<file path="src/rtl/filter_scan_ctrl.sv">
`default_nettype none
// ---------------------------------------------------------------------------
// filter_scan_ctrl : round-robin debounce scheduler, one shared evaluator for
// N synchronized input lines with HIST-deep sample histories.  Rev 1.0
// ---------------------------------------------------------------------------
module filter_scan_ctrl #(
  parameter int N    = 4,
  parameter int DIV  = 4,
  parameter int HIST = 3,
  localparam int CW  = (N > 1) ? $clog2(N) : 1
) (
  input  logic          clock,
  input  logic          reset,
  input  logic          enable,
  input  logic          flush,
  input  logic [N-1:0]  sig_in,
  output logic [N-1:0]  sig_out,
  output logic          chg,
  output logic [CW-1:0] chg_ch,
  output logic          scan_done,
  output logic          busy
);

  localparam int PW = (DIV > 1) ? $clog2(DIV) : 1;
  localparam logic [PW-1:0] C_PRESC_LAST = PW'(DIV - 1);
  localparam logic [CW-1:0] C_CH_LAST    = CW'(N - 1);

  typedef enum logic [1:0] {
    S_IDLE   = 2'd0,
    S_WAIT   = 2'd1,
    S_SAMPLE = 2'd2,
    S_EVAL   = 2'd3
  } state_t;

  state_t          r_state;
  logic [N-1:0]    r_sync1;
  logic [N-1:0]    r_sync2;
  logic [HIST-1:0] r_hist [N];
  logic [N-1:0]    r_sig_out;
  logic            r_chg;
  logic [CW-1:0]   r_chg_ch;
  logic            r_scan_done;
  logic [PW-1:0]   r_presc;
  logic [CW-1:0]   r_ch;

  logic            w_all_ones;
  logic            w_all_zeros;

  assign w_all_ones  = &r_hist[r_ch];
  assign w_all_zeros = ~|r_hist[r_ch];

  always_ff @(posedge clock or negedge reset) begin
    if (!reset) begin
      r_sync1 <= '0;
      r_sync2 <= '0;
    end else begin
      r_sync1 <= sig_in;
      r_sync2 <= r_sync1;
    end
  end

  always_ff @(posedge clock or negedge reset) begin
    if (!reset) begin
      r_state     <= S_IDLE;
      r_sig_out   <= '0;
      r_chg       <= 1'b0;
      r_chg_ch    <= '0;
      r_scan_done <= 1'b0;
      r_presc     <= '0;
      r_ch        <= '0;
      for (int i = 0; i < N; i++) r_hist[i] <= '0;
    end else begin
      r_chg       <= 1'b0;
      r_scan_done <= 1'b0;
      // flush overrides any slot in progress, including a pending EVAL edge
      if (flush) begin
        r_state   <= S_IDLE;
        r_sig_out <= '0;
        r_presc   <= '0;
        r_ch      <= '0;
        for (int i = 0; i < N; i++) r_hist[i] <= '0;
      end else begin
        case (r_state)
          S_IDLE: begin
            r_presc <= '0;
            if (enable) r_state <= S_WAIT;
          end
          S_WAIT: begin
            if (!enable) begin
              r_presc <= '0;
              r_state <= S_IDLE;
            end else if (r_presc == C_PRESC_LAST) begin
              r_presc <= '0;
              r_state <= S_SAMPLE;
            end else begin
              r_presc <= r_presc + 1'b1;
            end
          end
          S_SAMPLE: begin
            r_hist[r_ch] <= {r_sync2[r_ch], r_hist[r_ch][HIST-1:1]};
            r_state      <= S_EVAL;
          end
          S_EVAL: begin
            if (w_all_ones && !r_sig_out[r_ch]) begin
              r_sig_out[r_ch] <= 1'b1;
              r_chg           <= 1'b1;
              r_chg_ch        <= r_ch;
            end else if (w_all_zeros && r_sig_out[r_ch]) begin
              r_sig_out[r_ch] <= 1'b0;
              r_chg           <= 1'b1;
              r_chg_ch        <= r_ch;
            end
            if (r_ch == C_CH_LAST) begin
              r_ch        <= '0;
              r_scan_done <= 1'b1;
            end else begin
              r_ch <= r_ch + 1'b1;
            end
            r_state <= enable ? S_WAIT : S_IDLE;
          end
          default: r_state <= S_IDLE;
        endcase
      end
    end
  end

  assign sig_out   = r_sig_out;
  assign chg       = r_chg;
  assign chg_ch    = r_chg_ch;
  assign scan_done = r_scan_done;
  assign busy      = (r_state != S_IDLE);

endmodule
`default_nettype wire

</file>
<file path="config.mk">
export PLATFORM = ihp-sg13g2
export DESIGN_NAME = filter_scan_ctrl
export DESIGN_NICKNAME = d
export VERILOG_FILES = /design/src/rtl/filter_scan_ctrl.sv
export SDC_FILE = /design/constraint.sdc
export NUM_CORES = 1
export LEC_CHECK = 0
export BUFFER_PORTS_ARGS = -buffer_cell sg13g2_buf_4
export CAP_MARGIN = 30
export CORE_MARGIN = 18
export CORE_UTILIZATION = 53
export CTS_BUF_LIST = sg13g2_buf_4
export DETAILED_ROUTE_END_ITERATION = 10
export PLACE_DENSITY = 0.78
export REMOVE_ABC_BUFFERS = 1
export SLEW_MARGIN = 20
export SYNTH_ARGS = -nofsm -noshare
export SYNTH_HDL_FRONTEND = slang
export SYNTH_SLANG_ARGS = --single-unit
</file>
<file path="constraint.sdc">
create_clock -name clock -period 1.3 [get_ports clock]
set_input_delay 0.26 -clock clock [delete_from_list [all_inputs] [get_ports clock]]
set_output_delay 0.26 -clock clock [all_outputs]
set_load 0.01 [all_outputs]
</file>
<file path="ihp-sg13g2_excerpts/config.mk">
# Excerpt of ihp-sg13g2/config.mk
# The design's config.mk overrides what is set with ?=.
export DONT_USE_CELLS += \
sg13g2_lgcp_1 \
sg13g2_sighold \
sg13g2_slgcp_1 \
sg13g2_dfrbp_2
export IO_PLACER_V ?= Metal2
export IO_PLACER_H ?= Metal3
export MIN_ROUTING_LAYER    ?= Metal2
export MAX_ROUTING_LAYER    ?= Metal5
</file>
<file path="ihp-sg13g2_excerpts/tech.lef">
# Excerpt of ihp-sg13g2/lef/sg13g2_tech.lef
LAYER Metal2
  TYPE ROUTING ;
  DIRECTION VERTICAL ;
  PITCH 0.48 ;
  WIDTH 0.20 ;
END Metal2
LAYER Metal3
  TYPE ROUTING ;
  DIRECTION HORIZONTAL ;
  PITCH 0.42 ;
  WIDTH 0.20 ;
END Metal3
LAYER Metal4
  TYPE ROUTING ;
  DIRECTION VERTICAL ;
  PITCH 0.48 ;
  WIDTH 0.20 ;
END Metal4
LAYER Metal5
  TYPE ROUTING ;
  DIRECTION HORIZONTAL ;
  PITCH 0.42 ;
  WIDTH 0.20 ;
END Metal5
# Excerpt of ihp-sg13g2/lef/sg13g2_stdcell.lef
SITE CoreSite
  CLASS CORE ;
  SIZE 0.48 BY 3.78 ;
END CoreSite
</file>
<file path="ihp-sg13g2_excerpts/setRC.tcl">
# Excerpt of ihp-sg13g2/setRC.tcl
# kohm/um and pF/um, for estimates until the routed wires are extracted.
set_layer_rc -layer Metal2 -resistance 2.53519E-03 -capacitance 1.69121E-04
set_layer_rc -layer Metal3 -resistance 1.54329E-03 -capacitance 1.82832E-04
set_layer_rc -layer Metal4 -resistance 6.31424E-04 -capacitance 1.66454E-04
set_layer_rc -layer Metal5 -resistance 6.84051E-04 -capacitance 8.57431E-05
set_wire_rc -signal -resistance 2.07259E-03 -capacitance 1.73072E-04
set_wire_rc -clock -resistance 2.48603E-03 -capacitance 1.44812E-04
</file>
<file path="ihp-sg13g2_excerpts/cells.lib">
/* Parts of the Liberty data used for synthesis and timing (excerpt, values as in the source). It
   holds, for a selection of cell families, the type with the most instances after synthesis (run
   1). Some cells of the worst setup path after layout (run 1) are included. Delay tables are given
   for some arcs of that path, cut to the rows and columns near its slews and loads. Where several
   tables fit an arc's edges, the slowest sets its delay; tables that set no delay on this path are
   left out. The other tables are samples, cut to their first index points. Other cells, attributes
   and tables are omitted. */
/* ihp-sg13g2/lib/sg13g2_stdcell_typ_1p20V_25C.lib */
library (sg13g2_stdcell_typ_1p20V_25C) {
  delay_model : table_lookup;
  capacitive_load_unit (1,pf);
  leakage_power_unit : "1pW";
  time_unit : "1ns";
  voltage_unit : "1V";
  nom_temperature : 25;
  nom_voltage : 1.2;
  operating_conditions (sg13g2_stdcell_typ_1p20V_25C) {
    process : 1;
    temperature : 25;
    voltage : 1.2;
  }
  power_lut_template (POWER_7x7ds1) {
    variable_1 : input_transition_time;
    variable_2 : total_output_net_capacitance;
  }
  lu_table_template (TIMING_DELAY_7x7ds1) {
    variable_1 : input_net_transition;
    variable_2 : total_output_net_capacitance;
  }
  power_lut_template (passive_POWER_7x1ds1) {
    variable_1 : input_transition_time;
  }
  cell (sg13g2_a21oi_1) {
    area : 9.072;
    cell_leakage_power : 114.477;
    pin (Y) {
      direction : "output";
      function : "!((A1*A2)+B1)";
      max_capacitance : 0.3;
      internal_power () {
        related_pin : "B1";
        rise_power (POWER_7x7ds1) {
          index_1 ("0.0186, 0.0966, 0.174");
          index_2 ("0.001, 0.0234");
          values ( \
            "0.00220478, 0.00264468", \
            "0.00214634, 0.00240001", \
            "0.00229774, 0.00232475" \
          );
        }
      }
    }
    pin (A1) {
      direction : "input";
      capacitance : 0.00301392;
    }
    pin (A2) {
      direction : "input";
      capacitance : 0.00304949;
    }
    pin (B1) {
      direction : "input";
      capacitance : 0.00287829;
    }
  }
  cell (sg13g2_and3_2) {
    area : 12.7008;
    pin (X) {
      direction : "output";
      function : "(A*B*C)";
      max_capacitance : 0.6;
      timing () {
        related_pin : "C";
        timing_sense : positive_unate;
        timing_type : combinational;
        cell_fall (TIMING_DELAY_7x7ds1) {
          index_1 ("0.0186, 0.0966");
          index_2 ("0.001, 0.0468");
          values ( \
            "0.0819688, 0.148998", \
            "0.122864, 0.19063" \
          );
        }
      }
    }
    pin (A) {
      direction : "input";
      capacitance : 0.00255446;
    }
    pin (B) {
      direction : "input";
      capacitance : 0.00252396;
    }
    pin (C) {
      direction : "input";
      capacitance : 0.00252784;
    }
  }
  cell (sg13g2_dfrbpq_1) {
    area : 48.9888;
    cell_leakage_power : 510.516;
    pin (Q) {
      direction : "output";
      function : "IQ";
      max_capacitance : 0.3;
      timing () {
        related_pin : "CLK";
        timing_sense : non_unate;
        timing_type : rising_edge;
        cell_rise (TIMING_DELAY_7x7ds1) {
          index_1 ("0.0186, 0.0966");
          index_2 ("0.0234, 0.039");
          values ( \
            "0.221556, 0.264872", \
            "0.259702, 0.303134" \
          );
        }
      }
    }
    pin (CLK) {
      direction : "input";
      capacitance : 0.00276968;
      internal_power () {
        rise_power (passive_POWER_7x1ds1) {
          index_1 ("0.0186, 0.0966, 0.174");
          values ( \
            "0.0110468, 0.0106605, 0.0106869" \
          );
        }
      }
    }
    pin (D) {
      direction : "input";
      capacitance : 0.00141962;
    }
    pin (RESET_B) {
      direction : "input";
      capacitance : 0.00508666;
    }
    ff (IQ,IQN) {
      clear : "RESET_B'";
      clocked_on : "CLK";
      next_state : "D";
    }
  }
  cell (sg13g2_mux2_1) {
    area : 18.144;
    pin (X) {
      direction : "output";
      function : "(!S*A0)+(S*A1)";
      max_capacitance : 0.3;
      timing () {
        related_pin : "S";
        timing_sense : negative_unate;
        timing_type : combinational;
        when : "(A0 * !A1)";
        cell_fall (TIMING_DELAY_7x7ds1) {
          index_1 ("0.174, 0.3294, 0.6408");
          index_2 ("0.001, 0.0234, 0.039");
          values ( \
            "0.193266, 0.259153, 0.295551", \
            "0.223782, 0.289763, 0.326061", \
            "0.268417, 0.334422, 0.370815" \
          );
        }
      }
    }
    pin (A0) {
      direction : "input";
      capacitance : 0.00278055;
    }
    pin (A1) {
      direction : "input";
      capacitance : 0.00288461;
    }
    pin (S) {
      direction : "input";
      capacitance : 0.00505031;
    }
  }
  cell (sg13g2_mux4_1) {
    area : 38.1024;
    pin (X) {
      direction : "output";
      function : "(A0*(!S0*!S1))+(A1*(S0*!S1))+(A2*(!S0*S1))+(A3*(S0*S1))";
      max_capacitance : 0.3;
      timing () {
        related_pin : "S0";
        timing_sense : negative_unate;
        timing_type : combinational;
        when : "(A2 * !A3 * S1)";
        cell_fall (TIMING_DELAY_7x7ds1) {
          index_1 ("0.0966, 0.174, 0.3294");
          index_2 ("0.001, 0.0234");
          values ( \
            "0.234428, 0.315231", \
            "0.259685, 0.3404", \
            "0.296848, 0.377372" \
          );
        }
      }
    }
    pin (A0) {
      direction : "input";
      capacitance : 0.0027824;
    }
    pin (A1) {
      direction : "input";
      capacitance : 0.00275974;
    }
    pin (A2) {
      direction : "input";
      capacitance : 0.00278105;
    }
    pin (A3) {
      direction : "input";
      capacitance : 0.00284281;
    }
    pin (S0) {
      direction : "input";
      capacitance : 0.00824878;
    }
    pin (S1) {
      direction : "input";
      capacitance : 0.00501805;
    }
  }
  cell (sg13g2_nand2_1) {
    area : 7.2576;
    cell_leakage_power : 81.2456;
    pin (Y) {
      direction : "output";
      function : "!(A*B)";
      max_capacitance : 0.3;
    }
    pin (A) {
      direction : "input";
      capacitance : 0.00288593;
    }
    pin (B) {
      direction : "input";
      capacitance : 0.00297812;
    }
  }
  cell (sg13g2_nor2b_1) {
    area : 9.072;
    cell_leakage_power : 130.258;
    pin (Y) {
      direction : "output";
      function : "!(A+!B_N)";
      max_capacitance : 0.3;
      timing () {
        related_pin : "B_N";
        timing_sense : positive_unate;
        timing_type : combinational;
        cell_fall (TIMING_DELAY_7x7ds1) {
          index_1 ("0.0186, 0.0966, 0.174");
          index_2 ("0.001, 0.0234");
          values ( \
            "0.0589287, 0.112919", \
            "0.0923238, 0.147495", \
            "0.113054, 0.169206" \
          );
        }
      }
    }
    pin (A) {
      direction : "input";
      capacitance : 0.00292348;
    }
    pin (B_N) {
      direction : "input";
      capacitance : 0.00226593;
    }
  }
  cell (sg13g2_o21ai_1) {
    area : 9.072;
    pin (Y) {
      direction : "output";
      function : "!((A1+A2)*B1)";
      max_capacitance : 0.3;
      timing () {
        related_pin : "A2";
        timing_sense : negative_unate;
        timing_type : combinational;
        cell_rise (TIMING_DELAY_7x7ds1) {
          index_1 ("0.0186, 0.0966");
          index_2 ("0.001, 0.0234");
          values ( \
            "0.0584838, 0.216364", \
            "0.0878974, 0.251992" \
          );
        }
      }
    }
    pin (A1) {
      direction : "input";
      capacitance : 0.00337155;
    }
    pin (A2) {
      direction : "input";
      capacitance : 0.0033406;
    }
    pin (B1) {
      direction : "input";
      capacitance : 0.00320963;
    }
  }
}
</file>
# ---- The excerpt's cells in the synthesized netlist (run 1)
# cell n total_area_um2
set synth_cells_by_type {}
lappend synth_cells_by_type {dfrbpq_1 34 1665.6}
lappend synth_cells_by_type {a21oi_1 14 127.0}
lappend synth_cells_by_type {nor2b_1 12 108.9}
lappend synth_cells_by_type {nand2_1 11 79.8}
lappend synth_cells_by_type {mux2_1 6 108.9}
lappend synth_cells_by_type {o21ai_1 6 54.4}
lappend synth_cells_by_type {mux4_1 4 152.4}
lappend synth_cells_by_type {and3_2 1 12.7}
lappend synth_cells_by_type {{types not in the excerpt (17)} 48 542.4}
lappend synth_cells_by_type {total 136 2852.2}

# ---- Slew, load and delay along the final worst setup path (run 1)
# Extracted parasitics: loads include the wires, and delays are computed at the effective capacitance, not at the whole load.
dict set report layout_path_start {
  path_kind {register -> register}
  launch_clk_at_ns 0.2247
}
# cell pins edges wire_delay_in_ns in_slew_ns fanout load_pF arc_delay_ns
set layout_path_arcs {}
lappend layout_path_arcs {dfrbpq_1 {CLK -> Q} {rise -> rise} 0.0000 0.0406 4 0.0380 0.2726}
lappend layout_path_arcs {mux4_1 {S0 -> X} {rise -> fall} 0.0005 0.1592 2 0.0086 0.2821}
lappend layout_path_arcs {nor2b_1 {B_N -> Y} {fall -> fall} 0.0001 0.0549 1 0.0031 0.0795}
lappend layout_path_arcs {and3_2 {C -> X} {fall -> fall} 0.0000 0.0246 2 0.0073 0.0943}
lappend layout_path_arcs {o21ai_1 {A2 -> Y} {fall -> rise} 0.0000 0.0284 3 0.0157 0.1664}
lappend layout_path_arcs {mux2_1 {S -> X} {rise -> fall} 0.0001 0.1833 1 0.0029 0.2008}
dict set report layout_capture {
  arrival_time_ns 1.3212
  required_ns 1.4118
  setup_slack_ns 0.0906
}

==> flow_summary.yaml, run 1 <==
outcome:
  status: "finished, final reports clean"
timing:
  setup_viol: 0
  tightest_slew_ns: 0.3366
  fin_crit_ns: 1.209
  drv_slew: 0
  rsz0062_at_grt: "false"
  finalCritPeriodShare_pct: 93.03
  fin_setup_tns_ns: 0
  fmax_mhz: 826.8
  fin_skew_ns: 0.003169
  drv_fanout: 0
  hold_violations: 0
  relSlewSlack_pct: 86.57
die:
  dieArea_um2: 11960
  pin_count: 17
  start_util_pct: 54.43
  core_um2: 5240
  rows: 19
  die_y_um: 109.4
  tap_cells: 0
  die_w_um: 109.4
routing:
  first_pass_iters: 4
  via_per_inst: 6.223
  ant_nets: 0
  post_drt_wl_per_cell_um: 23.61
  wirelength_um: 4132
  drt-initial-drc-count: 100
  drc: 0
  num_vias: 1089
clocking:
  path_clk_slew_ns: 0.04
  cts_sinks: 34
  clk_latency_ns: 0.22
  clockBufferDepth: 2
  h-tree-depth: 3
  cts_made_buffers: 9
  root_buffer: "buf_4"
  cts_hold_buf: 0
  postCtsSetupRepairBufs: 0
  cts_tree: "done"
logic_synthesis:
  postSynthRegisterBits: 34
  synth_warnings: 1
  ys_types: 25
  syn_area_um2: 2852
  synth_comb_area_leader: "simple AND/OR/NAND/NOR gates"
  synth-simple-area-share_pct: 16.41
  yosysTopAreaCell: "dfrbpq_1"
  yosys-mux-area-fraction_pct: 11.26
  yosysSeqAreaShare_pct: 58.40
  ys_top_cells_by_count: "dfrbpq_1, a21oi_1, nor2b_1"
  synth_top_area_share_pct: 58.40
  synth_xor_area_share_pct: 0.5089
  synth-compound-area-share_pct: 7.122
  synth.avg_cell_area_um2: 20.97
  synth.area.top_cells: "dfrbpq_1, mux4_1, a21oi_1, mux2_1, nor2b_1"
  synth_cells: 136
  synth_ff_type: "dfrbpq_1"
  yosysMostFrequentCell: "dfrbpq_1"
placement:
  post-dp-hpwl_um: 3120
  placed_cells: 160
  port_buffers: 16
  gp_congestion: 0.4808
power_and_ir_drop:
  ir_worst_vdd_v: 0.005796
  power_leakage_nw: 144.1
  p_int_w: 0.001725
  switching_power_w: 0.0002929
  clkPwrFrac_pct: 25.6
  sw_frac_of_total_pct: 14.51
  power_density_nw_per_um2: 629.2
  p_comb_share_pct: 3.4
  seq_power_share_pct: 71.0
flow_run:
  max_cap_viol_count: 0
final_layout:
  drive_gt1_share_pct: 17.71
  n_antenna_cell: 0
  final_cells: 175
  nets: 179
  final_core_util_pct: 61.22
  syn2layout_area_growth_pct: 12.47
setup_path:
  ff2ff_path_depth: 5
  crit_fanout: 4
  worstReg2RegEnd: "chg_ch[0]"
  cp-start-kind: "flip-flop"
  reg2reg_setup_slack_ns: 0.09
  endpoint_kind: "flip-flop"
  required_ns: 1.41
  timing.rr.start: "r_ch[0]"
  crit_start: "r_ch[0]"
  cp.arrival_ns: 1.32
  crit_path_end: "chg_ch[0]"
  criticalPathCategory: "reg2reg"
worst_hold_path:
  hold_path_class: "in2reg"
grt:
  busiest_layer: "Metal2"
  antenna_found_initial: 0
  first_global_vias: 1096
  metal3_usage_pct: 8.051
  grt_use_metal4_pct: 0
  grt_max_degree: 9
  overflow: 0
  grtUsagemetal2_pct: 14.59
  grt_first_pass_wirelength_um: 7005
  grt_use_total_pct: 5.440
==> power by group through the flow <==
stage,combinational (W),clock (W),sequential [W]
final,0.0000681,0.000516,0.00143
after global routing,0.0000749,0.000580,0.00143
after CTS,0.0000695,0.000532,0.00143
after detailed placement,0.0000692,0,0.00145
after global placement,0.0000665,0,0.00145
after floorplan,0.0000177,0,0.00145
==> stage by stage <==
step / instance area [um^2] / total power, W / hold slack (ns) / setup WS (ns)
2_1_floorplan: 2694 / 0.001468 / 0.1836 / 0.001264
3_3_place_gp: 3043 / 0.001516 / 0.1840 / 0.09482
3_5_place_dp: 3043 / 0.001519 / 0.1842 / 0.05716
4_1_cts: 3206 / 0.002035 / 0.1142 / 0.04757
5_1_grt: 3208 / 0.002089 / 0.09435 / 0.02279
6_report: 3208 / 0.002018 / 0.1212 / 0.09057
==> worst min path at each step <==
stage | from | endpoint | slack (ns) | cells after the start
floorplan | r_sync1[0] | r_sync2[0] | 0.18 | 0
global placement | r_sync1[0] | r_sync2[0] | 0.18 | 0
detailed placement | r_sync1[1] | r_sync2[1] | 0.18 | 0
CTS | sig_in[3] | r_sync1[3] | 0.11 | 1
global route | sig_in[3] | r_sync1[3] | 0.09 | 1
finish | sig_in[3] | r_sync1[3] | 0.12 | 1
==> layer usage <==
metal	up-vias	part of all wire, %	wire length, um
Metal2	491	55	2272
Metal4	2	2.4	100
Metal3	22	42	1752
Metal5	-	0.15	6
Metal1	574	-	-
==> worst max-delay path: stages (launching register included) <==
cell      delay, ns
dfrbpq_1       0.27
mux4_1         0.28
nor2b_1        0.08
and3_2         0.09
o21ai_1        0.17
mux2_1         0.20
==> cell usage in the layout (no fill, tap or decap) <==
master	netlist	final
nand2b_1	7	7
mux2_1	6	6
nor2b_1	12	12
a22oi_1	2	2
nand2_1	11	11
or2_1	1	1
and3_2	1	1
dfrbpq_1	34	34
nor2_1	8	8
inv_1	4	10
nand4_1	2	2
o21ai_1	6	6
a21oi_1	14	14
mux2_2	3	3
buf_4	1	25
nor2_2	1	1
nor3_1	4	4
nand3_1	5	5
xor2_1	1	1
and2_1	1	1
buf_1	4	15
and3_1	1	1
mux4_1	4	4
buf_2	0	1
==> cell type report <==
type	count	area (um^2)
Sequential cell	34	1666
Timing Repair Buffer	32	350.2
Clock buffer	9	130.6
Inverter	4	21.77
Clock inverter	6	32.66
Multi-Input combinational cell	90	1007
Fill cell	268	2032
==> state kept, by name, indices dropped and copies added, names as in the netlist <==
register   cells
r_hist        12
r_sync1        4
r_sync2        4
sig_out        4
chg_ch         2
r_ch           2
r_presc        2
r_state        2
chg            1
scan_done      1
==> what timing repair did <==
action	CTS	global route
endpoints found under the setup margin	0	4
resized for setup	0	1
endpoints found under the hold margin	0	0
==> cell families after synthesis <==
family,Yosys count
AND/OR/NAND/NOR,54
flip-flops,34
XOR/XNOR,1
buffers and inverters,12
multiplexers,13
AO/OA/AOI/OAI,22
Power figures use the tool's default switching activity.
==> run 2: changes to the inputs <==
--- a/config.mk
+++ b/config.mk
@@ -13,6 +13,7 @@
 export DETAILED_ROUTE_END_ITERATION = 10
 export PLACE_DENSITY = 0.78
 export REMOVE_ABC_BUFFERS = 1
+export SETUP_SLACK_MARGIN = 0.2
 export SLEW_MARGIN = 20
 export SYNTH_ARGS = -nofsm -noshare
 export SYNTH_HDL_FRONTEND = slang
==> constraint.sdc (replaced) <==
create_clock -name clock -period 1.3 [get_ports clock]
set_input_delay 0.26 -clock clock [delete_from_list [all_inputs] [get_ports clock]]
set_output_delay 0.26 -clock clock [all_outputs]
set_load 0.005 [all_outputs]
==> run 2 against run 1 <==
- sequential share of layout area down 1.1 points
- non-clock buffer count up 4
- sequential power is essentially flat
- final area rose by 2.3%
- largest power group unchanged
- highest routed layer is now Metal4
- routed wire length increased by 4.3%
- core utilization grew 1.4 points
- global-route usage barely moved
- combinational power grew 3%
==> flow_summary.yaml, run 2 (synthesis results as in run 1) <==
outcome:
  status: "finished, final reports clean"
setup_path:
  path_delay_family: "simple AND/OR/NAND/NOR gates"
  endpoint_kind: "flip-flop"
  crit_slowest_cell: "mux4_1"
  critical_path_buf_inv_count: 2
  crit_fanout: 4
  cp-start-kind: "flip-flop"
  required_ns: 1.40
  criticalPathCategory: "reg2reg"
  crit_path_max_incr_delay_ns: 0.25
  cp.arrival_ns: 1.25
  cp_cell_sequence: "mux4_1 -> buf_1 -> nor2b_1 -> and3_2 -> buf_2 -> nand3_1 -> a21oi_1"
placement:
  placed_cells: 160
  post-dp-hpwl_um: 3120
  gp_congestion: 0.4808
  port_buffers: 16
final_layout:
  syn2layout_area_growth_pct: 15.08
  regMostFlops: "r_hist"
  final_core_util_pct: 62.64
  layout_common_cells: "dfrbpq_1, buf_4, a21oi_1, buf_1, nor2b_1"
  fillCellCount: 256
  nets: 183
  n_antenna_cell: 0
  largest_reg_flops: 12
  layout_commonest_cell: "dfrbpq_1"
  final_cells: 179
  drive_gt1_share_pct: 23.46
clocking:
  cts_sinks: 34
  cts_made_buffers: 9
  h-tree-depth: 3
  cts_tree: "done"
  clockBufferDepth: 2
  path_clk_slew_ns: 0.04
  clk_latency_ns: 0.22
  root_buffer: "buf_4"
power_and_ir_drop:
  power_leakage_nw: 142.2
  ir_worst_vdd_v: 0.006086
  power_density_nw_per_um2: 614.1
routing:
  via_per_inst: 6.196
  drt-initial-drc-count: 95
  ant_nets: 0
  wirelength_um: 4311
  post_drt_wl_per_cell_um: 24.08
  first_pass_iters: 4
  num_vias: 1109
  drc: 0
timing:
  relSlewSlack_pct: 91.17
  finalCritPeriodShare_pct: 89.10
  fin_skew_ns: 0.004294
  fmax_mhz: 863.4
  fin_setup_tns_ns: 0
  tightest_slew_ns: 0.2215
  setup_viol: 0
  drv_slew: 0
  fin_crit_ns: 1.158
  drv_fanout: 0
  hold_violations: 0
  rsz0062_at_grt: "true"
grt:
  grt_max_degree: 9
  grt_first_pass_wirelength_um: 7056
  grt_use_total_pct: 5.474
  first_global_vias: 1107
  antenna_found_initial: 0
  overflow: 0
die:
  pin_count: 17
  die_w_um: 109.4
  die_y_um: 109.4
  dieArea_um2: 11960
  start_util_pct: 54.43
  core_um2: 5240
  rows: 19
  tap_cells: 0
flow_run:
  max_cap_viol_count: 0
worst_hold_path:
  hold_path_class: "in2reg"
[run 2: timing repair]
item                       CTS  global route
pin swaps                    1             6
gates resized for setup      4             8
hold buffers                 0             0
setup endpoints to repair   14            18
setup buffers                2             2
[run 2: power breakdown]
group	total (W)	switching (W)	internal, W
clock	0.000511	0.000244	0.000267
combinational	0.0000700	0.0000358	0.0000342
sequential	0.00143	0.00000726	0.00143
[run 2: final cells by class]
cell class,count,area (um^2),share of cell area [%]
clock buffer,9,130.6,3.980
timing repair buffer,36,399.2,12.16
multi-input combinational,90,1029,31.34
sequential,34,1669,50.86
inverter,4,21.77,0.6633
clock inverter,6,32.66,0.9950
[run 2: per-stage QoR]
step	cell area [um^2]	setup WS, ns	total power, W	hold WS (ns)
CTS	3231	0.1634	0.002034	0.1142
global placement	3043	0.09482	0.001514	0.1840
floorplan	2694	0.001264	0.001467	0.1836
finish	3282	0.1417	0.002016	0.1258
global route	3282	0.09083	0.002091	0.09435
detailed placement	3043	0.05716	0.001517	0.1842
[run 2: path summary, 6_finish.rpt]
path	from	endpoint	slack, ns	cells past startpoint
setup reg to reg	r_ch[0]	sig_out[3]	0.14	7
max in group asynchronous	reset	chg	0.77	2
hold / removal	sig_in[3]	r_sync1[3]	0.13	1
min in group asynchronous	reset	r_hist[10]	0.24	1
hold reg to reg	r_sync1[1]	r_sync2[1]	0.20	0
setup / recovery	r_ch[0]	sig_out[3]	0.14	7
[run 2: per-layer routing]
metal	global-route usage (%)	up-vias	wire [um]
Metal5	0	-	0
Metal1	-	582	-
Metal2	14.67	496	2353
Metal3	8.111	31	1817
Metal4	0	0	141
==> run 3: changes to the inputs <==
--- a/config.mk
+++ b/config.mk
@@ -13,7 +13,7 @@
 export DETAILED_ROUTE_END_ITERATION = 10
 export PLACE_DENSITY = 0.78
 export REMOVE_ABC_BUFFERS = 1
-export SETUP_SLACK_MARGIN = 0.2
+export SETUP_SLACK_MARGIN = 0.15
 export SLEW_MARGIN = 20
 export SYNTH_ARGS = -nofsm -noshare
 export SYNTH_HDL_FRONTEND = slang
==> run 3 against run 2 <==
- first-iteration DRC count up 7.4%
- power about the same
- count of clock-buffer cells in the layout unchanged
- global-route usage about the same
- die area unchanged
- largest power group unchanged
==> flow_summary.yaml, run 3 (synthesis results as in run 1) <==
placement:
  post-dp-hpwl_um: 3120
  placed_cells: 160
  gp_congestion: 0.4808
  port_buffers: 16
  dpl_cell_area_um2: 3043
final_layout:
  regMostFlops: "r_hist"
  largest_reg_flops: 12
  drive_gt1_share_pct: 20.45
  n_antenna_cell: 0
  final_cells: 176
  layout_commonest_cell: "dfrbpq_1"
  nets: 180
  layout_common_cells: "dfrbpq_1, buf_4, buf_1"
  syn2layout_area_growth_pct: 13.49
  fin_area_um2: 3237
die:
  die_y_um: 109.4
  rows: 19
  die_w_um: 109.4
  start_util_pct: 54.43
  core_um2: 5240
  pin_count: 17
  tap_cells: 0
  dieArea_um2: 11960
flow_run:
  max_cap_viol_count: 0
setup_path:
  endpoint_kind: "flip-flop"
  cp.arrival_ns: 1.26
  crit_slowest_cell: "mux4_1"
  criticalPathCategory: "reg2reg"
  cp-start-kind: "flip-flop"
  required_ns: 1.41
  path_delay_family: "multiplexers"
  crit_path_max_incr_delay_ns: 0.25
  crit_fanout: 4
  cp_cell_sequence: "mux4_1 -> nor2b_1 -> and3_2 -> o21ai_1 -> mux2_1"
  critical_path_buf_inv_count: 0
routing:
  ant_nets: 0
  highest-signal-layer: "Metal4"
  wirelength_um: 4160
  num_vias: 1086
  drt-initial-drc-count: 102
  wl_metal4_um: 80
  post_drt_wl_per_cell_um: 23.64
  drc: 0
  via_per_inst: 6.170
  metal2_length_um: 2297
  dr_wl_metal3_um: 1782
  first_pass_iters: 4
clocking:
  h-tree-depth: 3
  path_clk_slew_ns: 0.04
  cts_sinks: 34
  cts_tree: "done"
  root_buffer: "buf_4"
  cts_made_buffers: 9
  clockBufferDepth: 2
  clk_latency_ns: 0.22
power_and_ir_drop:
  power_density_nw_per_um2: 622.9
  ir_worst_vdd_v: 0.005766
  power_leakage_nw: 143.2
grt:
  grt_max_degree: 9
  overflow: 0
  grt_use_total_pct: 5.440
  grt_first_pass_wirelength_um: 7005
  antenna_found_initial: 0
  first_global_vias: 1095
timing:
  hold_violations: 0
  fmax_mhz: 871.6
  rsz0062_at_grt: "true"
  fin_crit_ns: 1.147
  relSlewSlack_pct: 86.41
  drv_slew: 0
  fin_setup_tns_ns: 0
  drv_fanout: 0
  setup_viol: 0
  finalCritPeriodShare_pct: 88.25
  tightest_slew_ns: 0.3408
  fin_skew_ns: 0.003535
outcome:
  status: "finished, final reports clean"
worst_hold_path:
  hold_path_class: "in2reg"
run 3: cell types whose count changed in the layout (fill, tap and decap cells not counted):
cell / before / now
nand2_2: 1 / 0
buf_2: 4 / 1
nand2_1: 10 / 11
buf_4: 27 / 26
nor3_1: 2 / 3
nor3_2: 2 / 1
buf_1: 14 / 15
run 3: through the flow:
stage	hold slack (ns)	setup slack, ns	utilization (%)	total power (W)
floorplan	0.1836	0.001264	-	0.001467
global placement	0.1840	0.09482	58.07	0.001514
detailed placement	0.1842	0.05716	58.07	0.001517
CTS	0.1142	0.1564	61.29	0.002034
global route	0.09435	0.1023	61.77	0.002089
finish	0.1226	0.1527	61.77	0.002016
run 3: what timing repair did:
| item | 4_1_cts | 5_1_grt |
|---|---|---|
| resized for setup | 3 | 4 |
| pin swaps | 0 | 2 |
| setup buffers | 0 | 1 |
| endpoints found under the setup margin | 9 | 9 |
| hold buffers | 0 | 0 |
run 3: final timing paths:
kind                       startpoint         end  slack, ns  cells past startpoint
max                           r_ch[0]   chg_ch[0]       0.15                      5
min                         sig_in[3]  r_sync1[3]       0.12                      1
max reg2reg                   r_ch[0]   chg_ch[0]       0.15                      5
min reg2reg                r_sync1[1]  r_sync2[1]       0.19                      0
max in group asynchronous       reset  sig_out[2]       0.77                      2
min in group asynchronous       reset  r_hist[10]       0.24                      1
run 3: metal layers:
metal   vias to the layer above  global-route usage (%)
Metal5                        -                       0
Metal4                        0                       0
Metal3                       13                   8.051
Metal2                      496                   14.59
Metal1                      577                       -
run 3: where the power goes:
group | internal (W) | total (W) | switching, W
registers | 0.00143 | 0.00143 | 0.00000733
logic | 0.0000325 | 0.0000673 | 0.0000347
clock network | 0.000267 | 0.000515 | 0.000248
total | 0.00173 | 0.00202 | 0.000290
run 3: cell type report:
type | instances | area, um^2
multi-input combinational | 90 | 1018
timing repair buffer | 33 | 364.7
clock inverter | 6 | 32.66
fill | 265 | 2003
sequential | 34 | 1669
clock buffer | 9 | 130.6
inverter | 4 | 21.77
